### config.mk
export PLATFORM = asap7
export DESIGN_NAME = wb_bus_arbiter
export DESIGN_NICKNAME = d
export VERILOG_FILES = /design/src/rtl/wb_bus_arbiter.sv
export SDC_FILE = /design/constraint.sdc
export NUM_CORES = 1
export LEC_CHECK = 0
export BUFFER_PORTS_ARGS = -buffer_cell BUFx2_ASAP7_75t_R
export CORE_MARGIN = 1.5
export CORE_UTILIZATION = 30
export CORNER = BC
export CTS_CLUSTER_DIAMETER = 15
export DETAILED_ROUTE_END_ITERATION = 7
export HOLD_SLACK_MARGIN = 3.0
export REMOVE_ABC_BUFFERS = 1
export SLEW_MARGIN = 20
export SYNTH_ARGS = -nofsm -noshare
export SYNTH_HDL_FRONTEND = slang
export SYNTH_SLANG_ARGS = --single-unit
### constraint.sdc
# times in ps, capacitances in fF
create_clock -name i_clk -period 202 [get_ports i_clk]
set_input_delay 10.1 -clock i_clk [delete_from_list [all_inputs] [get_ports i_clk]]
set_output_delay 10.1 -clock i_clk [all_outputs]
set_load 2 [all_outputs]
### src/rtl/wb_bus_arbiter.sv
// Two-master / one-slave Wishbone arbiter: round-robin tie-break, one-deep collision buffer.
// Optional slave-ack timeout with sticky o_err is enabled by defining ARB_TIMEOUT_EN.
module wb_bus_arbiter #(
  parameter int unsigned ADDR_W         = 32,
  parameter int unsigned DATA_W         = 32,
  parameter int unsigned SEL_W          = 3,
  parameter int unsigned TIMEOUT_CYCLES = 255
) (
  input  logic              i_clk,
  input  logic              i_reset_n,
  input  logic              i_m0_wb_stb,
  input  logic              i_m0_wb_we,
  input  logic [ADDR_W-1:0] i_m0_wb_addr,
  input  logic [DATA_W-1:0] i_m0_wb_data,
  input  logic [SEL_W-1:0]  i_m0_wb_sel,
  output logic [DATA_W-1:0] o_m0_wb_data,
  output logic              o_m0_wb_ack,
  output logic              o_m0_wb_stall,
  input  logic              i_m1_wb_stb,
  input  logic              i_m1_wb_we,
  input  logic [ADDR_W-1:0] i_m1_wb_addr,
  input  logic [DATA_W-1:0] i_m1_wb_data,
  input  logic [SEL_W-1:0]  i_m1_wb_sel,
  output logic [DATA_W-1:0] o_m1_wb_data,
  output logic              o_m1_wb_ack,
  output logic              o_m1_wb_stall,
  output logic              o_s_wb_stb,
  output logic              o_s_wb_we,
  output logic [ADDR_W-1:0] o_s_wb_addr,
  output logic [DATA_W-1:0] o_s_wb_data,
  output logic [SEL_W-1:0]  o_s_wb_sel,
  input  logic [DATA_W-1:0] i_s_wb_data,
  input  logic              i_s_wb_ack,
  input  logic              i_s_wb_stall,
  output logic              o_err
);

  typedef enum logic [1:0] {StIdle, StIssue, StWaitAck, StResp} state_e;

  state_e            state_q;
  logic              grant_id_q, last_grant_q;
  logic              pend_valid_q, pend_id_q, pend_we_q;
  logic [ADDR_W-1:0] pend_addr_q;
  logic [DATA_W-1:0] pend_data_q;
  logic [SEL_W-1:0]  pend_sel_q;
  logic [DATA_W-1:0] resp_data_q;

  logic              both_stb, any_stb;
  logic              win_id, win_we, lose_we;
  logic [ADDR_W-1:0] win_addr, lose_addr;
  logic [DATA_W-1:0] win_data, lose_data;
  logic [SEL_W-1:0]  win_sel, lose_sel;
  logic              nxt_id, nxt_we;
  logic [ADDR_W-1:0] nxt_addr;
  logic [DATA_W-1:0] nxt_data;
  logic [SEL_W-1:0]  nxt_sel;

`ifdef ARB_TIMEOUT_EN
  localparam int unsigned TmoW = $clog2(TIMEOUT_CYCLES + 1);
  logic [TmoW-1:0] tmo_cnt_q;
  logic            err_q;
  assign o_err = err_q;
`else
  logic unused_timeout;
  assign unused_timeout = ^TIMEOUT_CYCLES;
  assign o_err = 1'b0;
`endif

  // On a tie the master that was not served last wins; a buffered request always goes first.
  always_comb begin
    both_stb = i_m0_wb_stb & i_m1_wb_stb;
    any_stb  = i_m0_wb_stb | i_m1_wb_stb;
    win_id   = both_stb ? ~last_grant_q : i_m1_wb_stb;
    if (win_id) begin
      win_we  = i_m1_wb_we;   win_addr  = i_m1_wb_addr; win_data  = i_m1_wb_data;
      win_sel = i_m1_wb_sel;
      lose_we = i_m0_wb_we;   lose_addr = i_m0_wb_addr; lose_data = i_m0_wb_data;
      lose_sel = i_m0_wb_sel;
    end else begin
      win_we  = i_m0_wb_we;   win_addr  = i_m0_wb_addr; win_data  = i_m0_wb_data;
      win_sel = i_m0_wb_sel;
      lose_we = i_m1_wb_we;   lose_addr = i_m1_wb_addr; lose_data = i_m1_wb_data;
      lose_sel = i_m1_wb_sel;
    end
    if (pend_valid_q) begin
      nxt_id = pend_id_q; nxt_we = pend_we_q; nxt_addr = pend_addr_q;
      nxt_data = pend_data_q; nxt_sel = pend_sel_q;
    end else begin
      nxt_id = win_id; nxt_we = win_we; nxt_addr = win_addr;
      nxt_data = win_data; nxt_sel = win_sel;
    end
  end

  always_ff @(posedge i_clk or negedge i_reset_n) begin
    if (!i_reset_n) begin
      state_q       <= StIdle;
      grant_id_q    <= 1'b0;
      last_grant_q  <= 1'b1;
      pend_valid_q  <= 1'b0;
      pend_id_q     <= 1'b0;
      pend_we_q     <= 1'b0;
      pend_addr_q   <= '0;
      pend_data_q   <= '0;
      pend_sel_q    <= '0;
      resp_data_q   <= '0;
      o_s_wb_stb    <= 1'b0;
      o_s_wb_we     <= 1'b0;
      o_s_wb_addr   <= '0;
      o_s_wb_data   <= '0;
      o_s_wb_sel    <= '0;
      o_m0_wb_data  <= '0;
      o_m0_wb_ack   <= 1'b0;
      o_m0_wb_stall <= 1'b0;
      o_m1_wb_data  <= '0;
      o_m1_wb_ack   <= 1'b0;
      o_m1_wb_stall <= 1'b0;
`ifdef ARB_TIMEOUT_EN
      tmo_cnt_q     <= '0;
      err_q         <= 1'b0;
`endif
    end else begin
      o_s_wb_stb  <= 1'b0;
      o_m0_wb_ack <= 1'b0;
      o_m1_wb_ack <= 1'b0;
      case (state_q)
        StIdle: begin
          if (pend_valid_q || any_stb) begin
            grant_id_q    <= nxt_id;
            o_s_wb_we     <= nxt_we;
            o_s_wb_addr   <= nxt_addr;
            o_s_wb_data   <= nxt_data;
            o_s_wb_sel    <= nxt_sel;
            o_m0_wb_stall <= 1'b1;
            o_m1_wb_stall <= 1'b1;
            state_q       <= StIssue;
            if (pend_valid_q) begin
              pend_valid_q <= 1'b0;
            end else if (both_stb) begin
              pend_valid_q <= 1'b1;
              pend_id_q    <= ~win_id;
              pend_we_q    <= lose_we;
              pend_addr_q  <= lose_addr;
              pend_data_q  <= lose_data;
              pend_sel_q   <= lose_sel;
            end
          end
        end
        StIssue: begin
          if (!i_s_wb_stall) begin
            o_s_wb_stb <= 1'b1;
            state_q    <= StWaitAck;
`ifdef ARB_TIMEOUT_EN
            tmo_cnt_q  <= '0;
`endif
          end
        end
        StWaitAck: begin
          if (i_s_wb_ack) begin
            resp_data_q <= i_s_wb_data;
            state_q     <= StResp;
`ifdef ARB_TIMEOUT_EN
          end else if (tmo_cnt_q == TmoW'(TIMEOUT_CYCLES - 1)) begin
            resp_data_q <= '1;
            err_q       <= 1'b1;
            state_q     <= StResp;
          end else begin
            tmo_cnt_q   <= tmo_cnt_q + 1'b1;
`endif
          end
        end
        StResp: begin
          if (grant_id_q) begin
            o_m1_wb_ack  <= 1'b1;
            o_m1_wb_data <= resp_data_q;
          end else begin
            o_m0_wb_ack  <= 1'b1;
            o_m0_wb_data <= resp_data_q;
          end
          last_grant_q <= grant_id_q;
          if (pend_valid_q) begin
            grant_id_q   <= pend_id_q;
            o_s_wb_we    <= pend_we_q;
            o_s_wb_addr  <= pend_addr_q;
            o_s_wb_data  <= pend_data_q;
            o_s_wb_sel   <= pend_sel_q;
            pend_valid_q <= 1'b0;
            state_q      <= StIssue;
          end else begin
            o_m0_wb_stall <= 1'b0;
            o_m1_wb_stall <= 1'b0;
            state_q       <= StIdle;
          end
        end
        default: state_q <= StIdle;
      endcase
    end
  end

endmodule

Word level (Yosys, flattened, before mapping)
Cells that the tools add are included.
{"block": "totals", "elab_cells": 92, "output_inout_bits": 138, "inputBits": 174, "reg_bits": 242}
{"block": "classes", "muxes": 47, "n_bitwise": 6, "n_eq_ne": 8, "reduce_logical": 11}
{"operator": "2-to-1 mux 32 bit", "n": 10}
{"operator": "one-hot mux 32 bit (2 select lines)", "n": 2}
{"operator": "2-to-1 mux 1 bit", "n": 21}
{"operator": "2-to-1 mux 3 bit", "n": 5}
{"operator": "inequality test 2 bit, second input constant", "n": 5}
{"operator": "AND reduction 3 bit", "n": 3}
{"operator": "one-hot mux 1 bit (2 select lines)", "n": 4}
{"operator": "one-hot mux 2 bit (4 select lines)", "n": 1}
{"operator": "AND reduction 2 bit", "n": 4}
{"operator": "2-to-1 mux 2 bit", "n": 3}
{"operator": "one-hot mux 3 bit (2 select lines)", "n": 1}
{"operator": "== test 2 bit, second input constant", "n": 2}
{"operator": "NOT 1 bit", "n": 4}
{"operator": "AND reduction 4 bit", "n": 1}
{"operator": "== test 2 x 1 -> 1 bit, second input constant", "n": 1}
{"operator": "zero test 2 bit", "n": 1}
{"operator": "nonzero test 2 bit", "n": 1}
{"operator": "AND 1 bit", "n": 1}
{"operator": "logical OR 1 bit", "n": 1}
{"operator": "bitwise OR 1 bit", "n": 1}

Logic depth before layout (Yosys ltp)
Gate-level depths: netlist (run 1).
{"block": "logic_depth", "depth_word": 6, "ltp_mapped": 9, "depth_no_buf": 5}

Least setup slack after synthesis (run 1)
OpenSTA, ideal clock, no wires.
{"block": "synth_timing", "kind": "register to register", "from": "reg state_q[1]", "to": "reg o_s_wb_addr[10]", "slack_ps": -3.2, "period_less_slack_ps": 205.2, "setup_ps": 14.7, "stages_incl_launch_ff": 9, "n_path_buf": 4, "arrival_ps": 190.4, "t_required_ps": 187.3, "path_cell_list": "DFFASRHQNx1 > OA211x2 > BUFx4f > AND2x4 > BUFx6f > BUFx12f > BUFx12f > AOI21x1 > OA33x2"}
{"block": "synth_via", "elab_chain_len": 3, "word_cells_on_any_way": 7, "classes_between": "eq/ne (3); mux (1); reduce/logical (3)"}
{"item": "start: declaration", "line_no": "40", "rtl": "state_e state_q;"}
{"item": "start signal: assignment", "line_no": "96", "rtl": "state_q <= StIdle;"}
{"item": "start signal: assignment", "line_no": "135", "rtl": "state_q <= StIssue;"}
{"item": "start signal: assignment", "line_no": "151", "rtl": "state_q <= StWaitAck;"}
{"item": "== test 2 bit / zero test 2 bit (equally long branches)", "line_no": "125", "rtl": "case (state_q)"}
{"item": "inequality test 2 bit (no source line) / nonzero test 2 bit (equally long branches)"}
{"item": "AND reduction 3 bit (no source line)"}
{"item": "end signal: assignment", "line_no": "130", "rtl": "o_s_wb_addr <= nxt_addr;"}
{"item": "end signal: assignment", "line_no": "183", "rtl": "o_s_wb_addr <= pend_addr_q;"}
{"item": "end: declaration", "line_no": "29", "rtl": "output logic [ADDR_W-1:0] o_s_wb_addr,"}
Parallel ways exist; a longest one is shown, timed or not.
A chain may end at the register's enable or synchronous reset.

Worst setup path after layout (run 1)
{"block": "layout_timing", "from": "reg state_q[1]", "to": "reg o_s_wb_addr[16]"}
The elaborated chain is that of the path after synthesis.

==> metrics.cfg, run 1 <==
[worst_setup_path]
regToRegSetupSlack_ps = -12
crit_type = register to register
worstPathMaxFanout = 14
startpoint_type = register
critical_path.endpoint = o_s_wb_addr[16]
end_kind = register
rr_worst_depth = 7
required_ps = 251
crit_start = state_q[1]
rr_startpoint = state_q[1]
r2r_end = o_s_wb_addr[16]
worstPathArrival_ps = 263

[routing]
postRouteAntennaNets = 0
dr_wl_m3_um = 3091
first_iter_violations = 491
vias = 19090
wl_m4_um = 1000
viasPerCell = 7.158
m2_length_um = 2290
avgRoutedWirePerCell_um = 2.474
first_pass_iters = 4
drc = 0
routed_wl_um = 6598

[sta]
setup_violations = 173
rsz0062_at_grt = true
min_period_over_period = 1.057
setup_ws_ps = -11.52
finalHoldViolations = 0
fmax_ghz = 4.683
period_needed_ps = 213.5
relSlewSlack = 0.6083
tightest_slew_ps = 125.3
final_max_slew_viol_count = 0
fin_skew_ps = 6.104
setup_tns_ps = -855.5

[global_route]
grt_max_degree = 56
grt_pass1_wl_um = 9104
first_global_vias = 16080
grtUsageTotal = 0.08850
overflow = 0

[power]
power.internal_mw = 7.280
p_leak_nw = 160.1
seq_power_share = 0.333
swShare = 0.3607
vdd_drop_max_v = 0.01001
powerDensity_nw_per_um2 = 39600
switchingPower_mw = 4.108
combPwrFrac = 0.528
power.share.clock = 0.139

[clock_network]
cts_tree = built
cts-buffers-inserted = 16
htree_levels = 1
cts_sinks = 242
clock-root-buffer = BUFx8
clk_latency_ps = 66
clk_path_buf_depth = 3
path_clk_slew_ps = 19

[synth]
synthTopCellsByCount = DFFASRHQNx1 (242), INVx1 (143), NAND2x1 (138), AND4x1 (136), OA21x2 (135)
ys_warn_count = 1
ys_seq_area_frac = 0.4856
yosysTopAreaCell = DFFASRHQNx1
async_flop_share = 1.000
synth_area_leaders = DFFASRHQNx1 (49%), AND4x1 (7.3%), OA21x2 (7.3%)
syn_area_sq_um = 188.9
synth_top_area_share = 0.4856
yosys_most_used_dff = DFFASRHQNx1
syn_avg_cell_area_sq_um = 0.1453
yosysMostFrequentCell = DFFASRHQNx1
syn_inst = 1300
yosysUniqueCellTypes = 26
ys_seq_elements = 242

[final_layout]
multi_input_area_sq_um = 80.38
final_core_util = 0.4621
drive_gt1_frac = 0.5562
antenna_cells = 0
area_growth_pct = 52.24
fill_cells = 2756
regArea_sq_um = 91.74
nNetsFinal = 2647

[job]
timing.max_cap.violations = 0

[die]
core_area_sq_um = 622.4
row_count = 92
die_y_um = 28.09
pin_count = 312
start_util = 0.3035
die_w_um = 28.09
die-area_sq_um = 789.2

[placement]
gp_congestion = 0.5759
hpwlAfterDp_um = 4052
portBuffers = 310

[outcome]
status = finished, violations left
violations = setup timing

[worst_hold_path]
hold_path.startpoint = i_m1_wb_addr[28]
min_path_type = input port to register

## layer usage
metal,global-route usage,vias to the layer above,part of all wire
M7,0,-,0
M2,0.2120,10290,0.35
M4,0.03779,213,0.15
M3,0.1684,1867,0.47
M5,0.01649,0,0.033
M1,-,6724,-
M6,0,0,0
## area by class of cell
cell class | instances | share of cell area
Clock inverter | 6 | 0.003752
Tie cell | 243 | 0.03696
Clock buffer | 22 | 0.02074
Multi-Input combinational cell | 768 | 0.2795
Sequential cell | 242 | 0.3190
Inverter | 143 | 0.02190
Tap cell | 184 | 0.01866
Timing Repair Buffer | 1059 | 0.2995
## cells in the final DEF (no fill, tap or decap), types with 2 or more instances in the layout
cell,n
NAND2x1,128
BUFx12f,20
OA33x2,68
NAND2x2,10
BUFx4,5
BUFx8,6
BUFx16f,15
TIEHIx1,242
AOI21x1,69
BUFx3,64
OA211x2,71
DFFASRHQNx1,242
AND4x1,136
INVx5,2
BUFx12,3
BUFx2,919
BUFx6f,36
NOR2x1,35
BUFx4f,10
OA21x2,135
OR3x1,2
AO21x1,104
INVx1,141
INVx3,3
## power groups by stage
stage | logic [mW] | registers [mW] | clock network [mW]
floorplan | 3.91 | 3.91 | 0
global placement | 5.09 | 3.83 | 0
detailed placement | 5.12 | 3.84 | 0
CTS | 5.50 | 3.79 | 1.60
global route | 6.25 | 3.84 | 1.65
finish | 6.01 | 3.80 | 1.58
## repair_timing
action,in CTS,in global routing
setup endpoints to repair,16,129
cloned,0,17
hold buffers,406,207
gates resized for setup,3,76
hold endpoints to repair,336,121
setup buffers,2,22
pin swaps,0,10
## worst max-delay path, cell delays in order, from the launching register on
cell and delay [ps]:
DFFASRHQNx1 43, BUFx3 16, BUFx4f 13, XNOR2x2 26, AND2x6 23, BUFx6f 26, AOI21x1 12, OA33x2 22
## stage by stage
stage / hold slack [ps] / total power, mW / std cells / instance area (sq um) / setup WS (ps)
2_1_floorplan: -15.69 / 7.821 / 1396 / 188.0 / -544.7
3_3_place_gp: 22.37 / 8.919 / 1987 / 227.6 / -9.980
3_5_place_dp: 21.52 / 8.957 / 1987 / 227.6 / -8.928
4_1_cts: -24.03 / 10.89 / 2423 / 264.6 / -0.3764
5_1_grt: 2.519 / 11.74 / 2667 / 287.6 / -15.55
6_report: 3.816 / 11.39 / 2667 / 287.6 / -11.52
## kinds of logic (layout without fill, tap and decap cells)
group | after synthesis | count (layout) | share of synthesized area
DFF | 242 | 242 | 0.4856
xor gates and xnor gates | 1 | 1 | 0.0008490
other | 2 | 243 | 0.0004631
and+or+nand+nor | 317 | 317 | 0.1577
buffers and inverters | 288 | 1230 | 0.09347
AOI/OAI and AO/OA | 450 | 450 | 0.2619
## registers in the layout, summed over array words and instances (netlist names), 2 cells and up
signal / count
o_m0_wb_data: 32
o_m1_wb_data: 32
o_s_wb_addr: 32
o_s_wb_data: 32
o_s_wb_sel: 3
pend_addr_q: 32
pend_data_q: 32
pend_sel_q: 3
resp_data_q: 32
state_q: 2
## worst min-delay path by stage
stage / end / slack [ps] / cells past startpoint
global route: o_s_wb_addr[13] / 3 / 5
floorplan: last_grant_q / -16 / 0
global placement: o_s_wb_data[16] / 22 / 1
finish: pend_addr_q[28] / 4 / 6
CTS: resp_data_q[16] / -24 / 4
detailed placement: o_s_wb_data[16] / 22 / 1
Power figures use the tool's default switching activity.
==> run 2: changes to the inputs <==
Settings changed: PLACE_DENSITY set to 0.57.
==> run 2 against run 1 <==
Effect of this change:
- the flow still finishes with violations (setup timing)
- combinational power is 5.3% lower
- critical endpoint is now pend_data_q[4]
- non-clock buffer count shrank 32
- sequential power about the same
- core utilization decreased by 0.94 points
- count of clock-buffer cells in the layout is 3 lower
- cell area fell by 2.0%
- flip-flop and latch count is the same
- die area is the same
- total power down 3.2%
- cell count down 1.2%
- critical path type unchanged
==> metrics.cfg, run 2 (synthesis gave the netlist of run 1 again) <==
[outcome]
status = finished, violations left
violations = setup timing

[placement]
portBuffers = 310
hpwlAfterDp_um = 4067
placed_cell_area_sq_um = 226.4
gp_congestion = 0.5665

[power]
p_leak_nw = 151.8
vdd_drop_max_v = 0.01095
powerDensity_nw_per_um2 = 39120

[routing]
viasPerCell = 7.057
m2_length_um = 2351
drc = 0
wl_m4_um = 898
first_iter_violations = 595
first_pass_iters = 4
vias = 18600
top_layer = M6
dr_wl_m3_um = 2878
avgRoutedWirePerCell_um = 2.404
postRouteAntennaNets = 0
routed_wl_um = 6338

[sta]
rsz0062_at_grt = true
final_max_slew_viol_count = 0
finalHoldViolations = 0
fin_skew_ps = 5.983
setup_ws_ps = -1.719
min_period_over_period = 1.009
tightest_slew_ps = 136.6
relSlewSlack = 0.5730
setup_tns_ps = -10.37
period_needed_ps = 203.7
fmax_ghz = 4.909
setup_violations = 17

[global_route]
grtUsageTotal = 0.08814
overflow = 0
grt_pass1_wl_um = 9043
first_global_vias = 15980
grt_max_degree = 53

[worst_setup_path]
crit_type = register to register
worstPathArrival_ps = 253
required_ps = 251
worstPathMaxFanout = 21
startpoint_type = register
end_kind = register

[final_layout]
multi_input_area_sq_um = 79.84
area_growth_pct = 49.14
antenna_cells = 0
final_cell_mix = BUFx2 (925), DFFASRHQNx1 (242), TIEHIx1 (242), INVx1 (142), NAND2x1 (137)
design_area_sq_um = 281.7
drive_gt1_frac = 0.5465
fill_cells = 2866
regArea_sq_um = 91.74
nNetsFinal = 2616
mostFrequentLayoutCell = BUFx2

[clock_network]
cts_sinks = 242
cts-buffers-inserted = 16
clk_latency_ps = 67
cts_tree = built
htree_levels = 1
clk_path_buf_depth = 3
path_clk_slew_ps = 19
clock-root-buffer = BUFx8

[die]
core_area_sq_um = 622.4
die-area_sq_um = 789.2
start_util = 0.3035
die_w_um = 28.09
die_y_um = 28.09
row_count = 92
pin_count = 312

[job]
timing.max_cap.violations = 0

[worst_hold_path]
min_path_type = input port to register

run 2: changes by cell type in the layout (fill, tap and decap cells not counted), moves of 4 or more:
cell	before	now
BUFx12f	20	10
BUFx2	919	925
BUFx3	64	43
INVx4	0	4
NAND2x1	128	137
NAND2x2	10	1
run 2: final cells by class:
cell class,instances,share of cell area
inverter,143,0.02225
clock buffer,19,0.01946
timing repair buffer,1027,0.2869
tie,243,0.03773
multi-input combinational,769,0.2834
tap,184,0.01905
sequential,242,0.3256
clock inverter,9,0.005589
run 2: where the power goes:
| group | switching [mW] | internal (mW) | total, mW |
|---|---|---|---|
| Clock | 0.746 | 0.804 | 1.55 |
| Sequential | 0.561 | 3.22 | 3.79 |
| Combinational | 2.72 | 2.97 | 5.69 |
run 2: stage by stage:
stage                     hold WS, ps  setup WS, ps  power, mW  std cells    util
after floorplan                -15.69        -544.7      7.821       1396       -
after global placement          24.93         3.259      8.894       1977  0.3638
after detailed placement        25.01       -0.4588      8.926       1977  0.3638
after CTS                      -25.76        -1.404      10.83       2409  0.4225
after global routing            3.251        -5.491      11.38       2636  0.4526
final                           1.594        -1.719      11.02       2636  0.4526
run 2: repair_timing:
| item | in CTS | in global routing |
|---|---|---|
| hold buffers | 403 | 213 |
| setup endpoints to repair | 16 | 113 |
| resized for setup | 1 | 29 |
| setup buffers | 1 | 9 |
| endpoints found under the hold margin | 246 | 122 |
| cloned | 0 | 4 |
| pin swaps | 0 | 5 |
run 2: path summary, 6_finish.rpt:
path / startpoint / end / slack (ps) / cells past startpoint
worst max-delay path: state_q[0] / pend_data_q[4] / -2 / 7
worst min-delay path: i_s_wb_data[11] / resp_data_q[11] / 2 / 6
worst max register to register: state_q[0] / pend_data_q[4] / -2 / 7
worst min register to register: o_m1_wb_stall / o_m1_wb_stall / 43 / 1
max in group asynchronous: i_reset_n / last_grant_q / 86 / 7
min in group asynchronous: i_reset_n / pend_addr_q[4] / 18 / 6
run 2: layer usage:
| layer | up-vias | global-route usage |
|---|---|---|
| M7 | - | 0 |
| M6 | 0 | 0 |
| M5 | 5 | 0.01614 |
| M4 | 183 | 0.03295 |
| M3 | 1647 | 0.1665 |
| M2 | 10110 | 0.2171 |
| M1 | 6663 | - |
run 2: worst max-delay path: stages, from the launching register on:
cell and delay, ps:
DFFASRHQNx1 52, BUFx3 18, NAND2x1 8, OR4x2 36, BUFx6f 19, BUFx12f 19
NAND2x1 11, OA21x2 17
==> run 3: changes to the inputs <==
Settings changed: CTS_BUF_LIST set to BUFx16f_ASAP7_75t_R, SLEW_MARGIN 20 to 15.
==> run 3 against run 2 <==
Effect of this change:
- the run still ends with setup timing unresolved
- worst setup slack worse by 1.7 ps
- register-to-register slack worse by 2 ps
- critical path depth stayed put
- total power is 0.71% lower
- cell count is 6.2% lower
- count of clock-buffer cells in the layout is 2 lower
- first-iteration DRC count is 6.1% higher
- cell area is 4.2% lower
- flip-flop and latch count stayed put
- die area stayed put
- clock power hardly changed
==> metrics.cfg, run 3 (synthesis gave the netlist of run 1 again) <==
[clock_network]
clk_path_buf_depth = 3
path_clk_slew_ps = 16
cts_tree = built
cts-buffers-inserted = 16
clock-root-buffer = BUFx16f
cts_sinks = 242
clk_latency_ps = 58
htree_levels = 1

[sta]
fin_skew_ps = 5.928
relSlewSlack = 0.6610
min_period_over_period = 1.017
setup_violations = 17
rsz0062_at_grt = true
fmax_ghz = 4.867
whs_ps = 2.659
final_max_slew_viol_count = 0
finalHoldViolations = 0
period_needed_ps = 205.5
tightest_slew_ps = 108.5
setup_ws_ps = -3.457

[final_layout]
area_growth_pct = 42.81
final_cell_mix = BUFx2 (763), DFFASRHQNx1 (242), TIEHIx1 (242), INVx1 (142), NAND2x1 (137)
nNetsFinal = 2453
antenna_cells = 0
drive_gt1_frac = 0.5142
instances_no_fill = 2473
mostFrequentLayoutCell = BUFx2

[routing]
postRouteAntennaNets = 0
avgRoutedWirePerCell_um = 2.487
first_iter_violations = 631
first_pass_iters = 4
routed_wl_um = 6151
vias = 17780
drc = 0
viasPerCell = 7.188

[die]
row_count = 92
core_area_sq_um = 622.4
die-area_sq_um = 789.2
die_w_um = 28.09
start_util = 0.3035
die_y_um = 28.09
pin_count = 312

[power]
switchingPower_mw = 3.998
power.share.clock = 0.143
combPwrFrac = 0.511
p_total_mw = 10.94
powerDensity_nw_per_um2 = 40560
seq_power_share = 0.346
power.internal_mw = 6.943
p_leak_nw = 144.4
vdd_drop_max_v = 0.01105
swShare = 0.3654

[global_route]
use_m2 = 0.2170
first_global_vias = 15940
overflow = 0
use_m4 = 0.03256
grt_pass1_wl_um = 9023
grt_max_degree = 53
grtUsagem3 = 0.1669
grt_busiest_layer = M2
grtUsageTotal = 0.08798

[worst_setup_path]
crit_type = register to register
end_kind = register
worstPathMaxFanout = 21
worstPathArrival_ps = 244
startpoint_type = register
required_ps = 240

[worst_hold_path]
min_path_type = input port to register

[placement]
hpwlAfterDp_um = 4067
dp_cells = 1977
post-place-ws_ps = -0.4588
gp_congestion = 0.5665
portBuffers = 310

[outcome]
violations = setup timing
status = finished, violations left

[job]
timing.max_cap.violations = 0

==> run 3: cell count changes in the layout (fill, tap and decap cells not counted), sizes merged <==
| cell | change |
|---|---|
| INV | +2 |
| BUF | -165 |
==> run 3: final cells by class <==
cell class | count | area (sq um)
fill | 2987 | 352.6
tap | 184 | 5.365
inverter | 143 | 6.269
tie | 243 | 10.63
clock buffer | 17 | 5.453
sequential | 242 | 91.74
timing repair buffer | 864 | 68.77
multi-input combinational | 769 | 79.84
clock inverter | 11 | 1.691
==> run 3: power by group through the flow <==
stage	registers (mW)	clock network, mW	logic, mW
after floorplan	3.91	0	3.91
after global placement	3.83	0	5.06
after detailed placement	3.84	0	5.09
after CTS	3.79	1.59	5.45
after global routing	3.83	1.64	5.83
final	3.78	1.56	5.60
==> run 3: path summary, 6_finish.rpt <==
path | startpoint | to | slack [ps] | depth (start not counted)
min in group asynchronous | i_reset_n | pend_addr_q[27] | 12 | 5
setup reg to reg | state_q[0] | pend_data_q[3] | -3 | 7
hold / removal | i_s_wb_data[2] | resp_data_q[2] | 3 | 5
max in group asynchronous | i_reset_n | pend_addr_q[22] | 93 | 6
setup / recovery | state_q[0] | pend_data_q[3] | -3 | 7
hold reg to reg | o_m1_wb_stall | o_m1_wb_stall | 43 | 1
==> run 3: what timing repair did <==
| action | in CTS | in global routing |
|---|---|---|
| setup buffers | 0 | 9 |
| hold buffers | 403 | 51 |
| hold endpoints to repair | 233 | 41 |
| setup endpoints to repair | 10 | 142 |
| pin swaps | 0 | 5 |
| gates cloned | 0 | 4 |
| resized for setup | 1 | 27 |
==> run 3: worst max-delay path, stage by stage (launching register included) <==
cell,delay [ps]
DFFASRHQNx1,52
BUFx3,18
NAND2x1,8
OR4x2,36
BUFx6f,19
BUFx12f,18
NAND2x1,12
OA21x2,16
==> run 3: layer usage <==
| metal | vias up | wire length [um] | part of all wire |
|---|---|---|---|
| M3 | 1531 | 2784 | 0.45 |
| M1 | 6337 | - | - |
| M5 | 2 | 172 | 0.028 |
| M4 | 164 | 829 | 0.13 |
| M2 | 9741 | 2365 | 0.38 |
| M6 | 0 | 0 | 0 |
| M7 | - | 0 | 0 |
==> run 3: stage by stage <==
step	area [sq um]	setup TNS, ps	utilization
2_1_floorplan	188.0	-79186	-
3_3_place_gp	226.4	0	0.3638
3_5_place_dp	226.4	-0.4588	0.3638
4_1_cts	263.0	-2.034	0.4225
5_1_grt	269.8	-206.6	0.4334
6_report	269.8	-18.90	0.4334
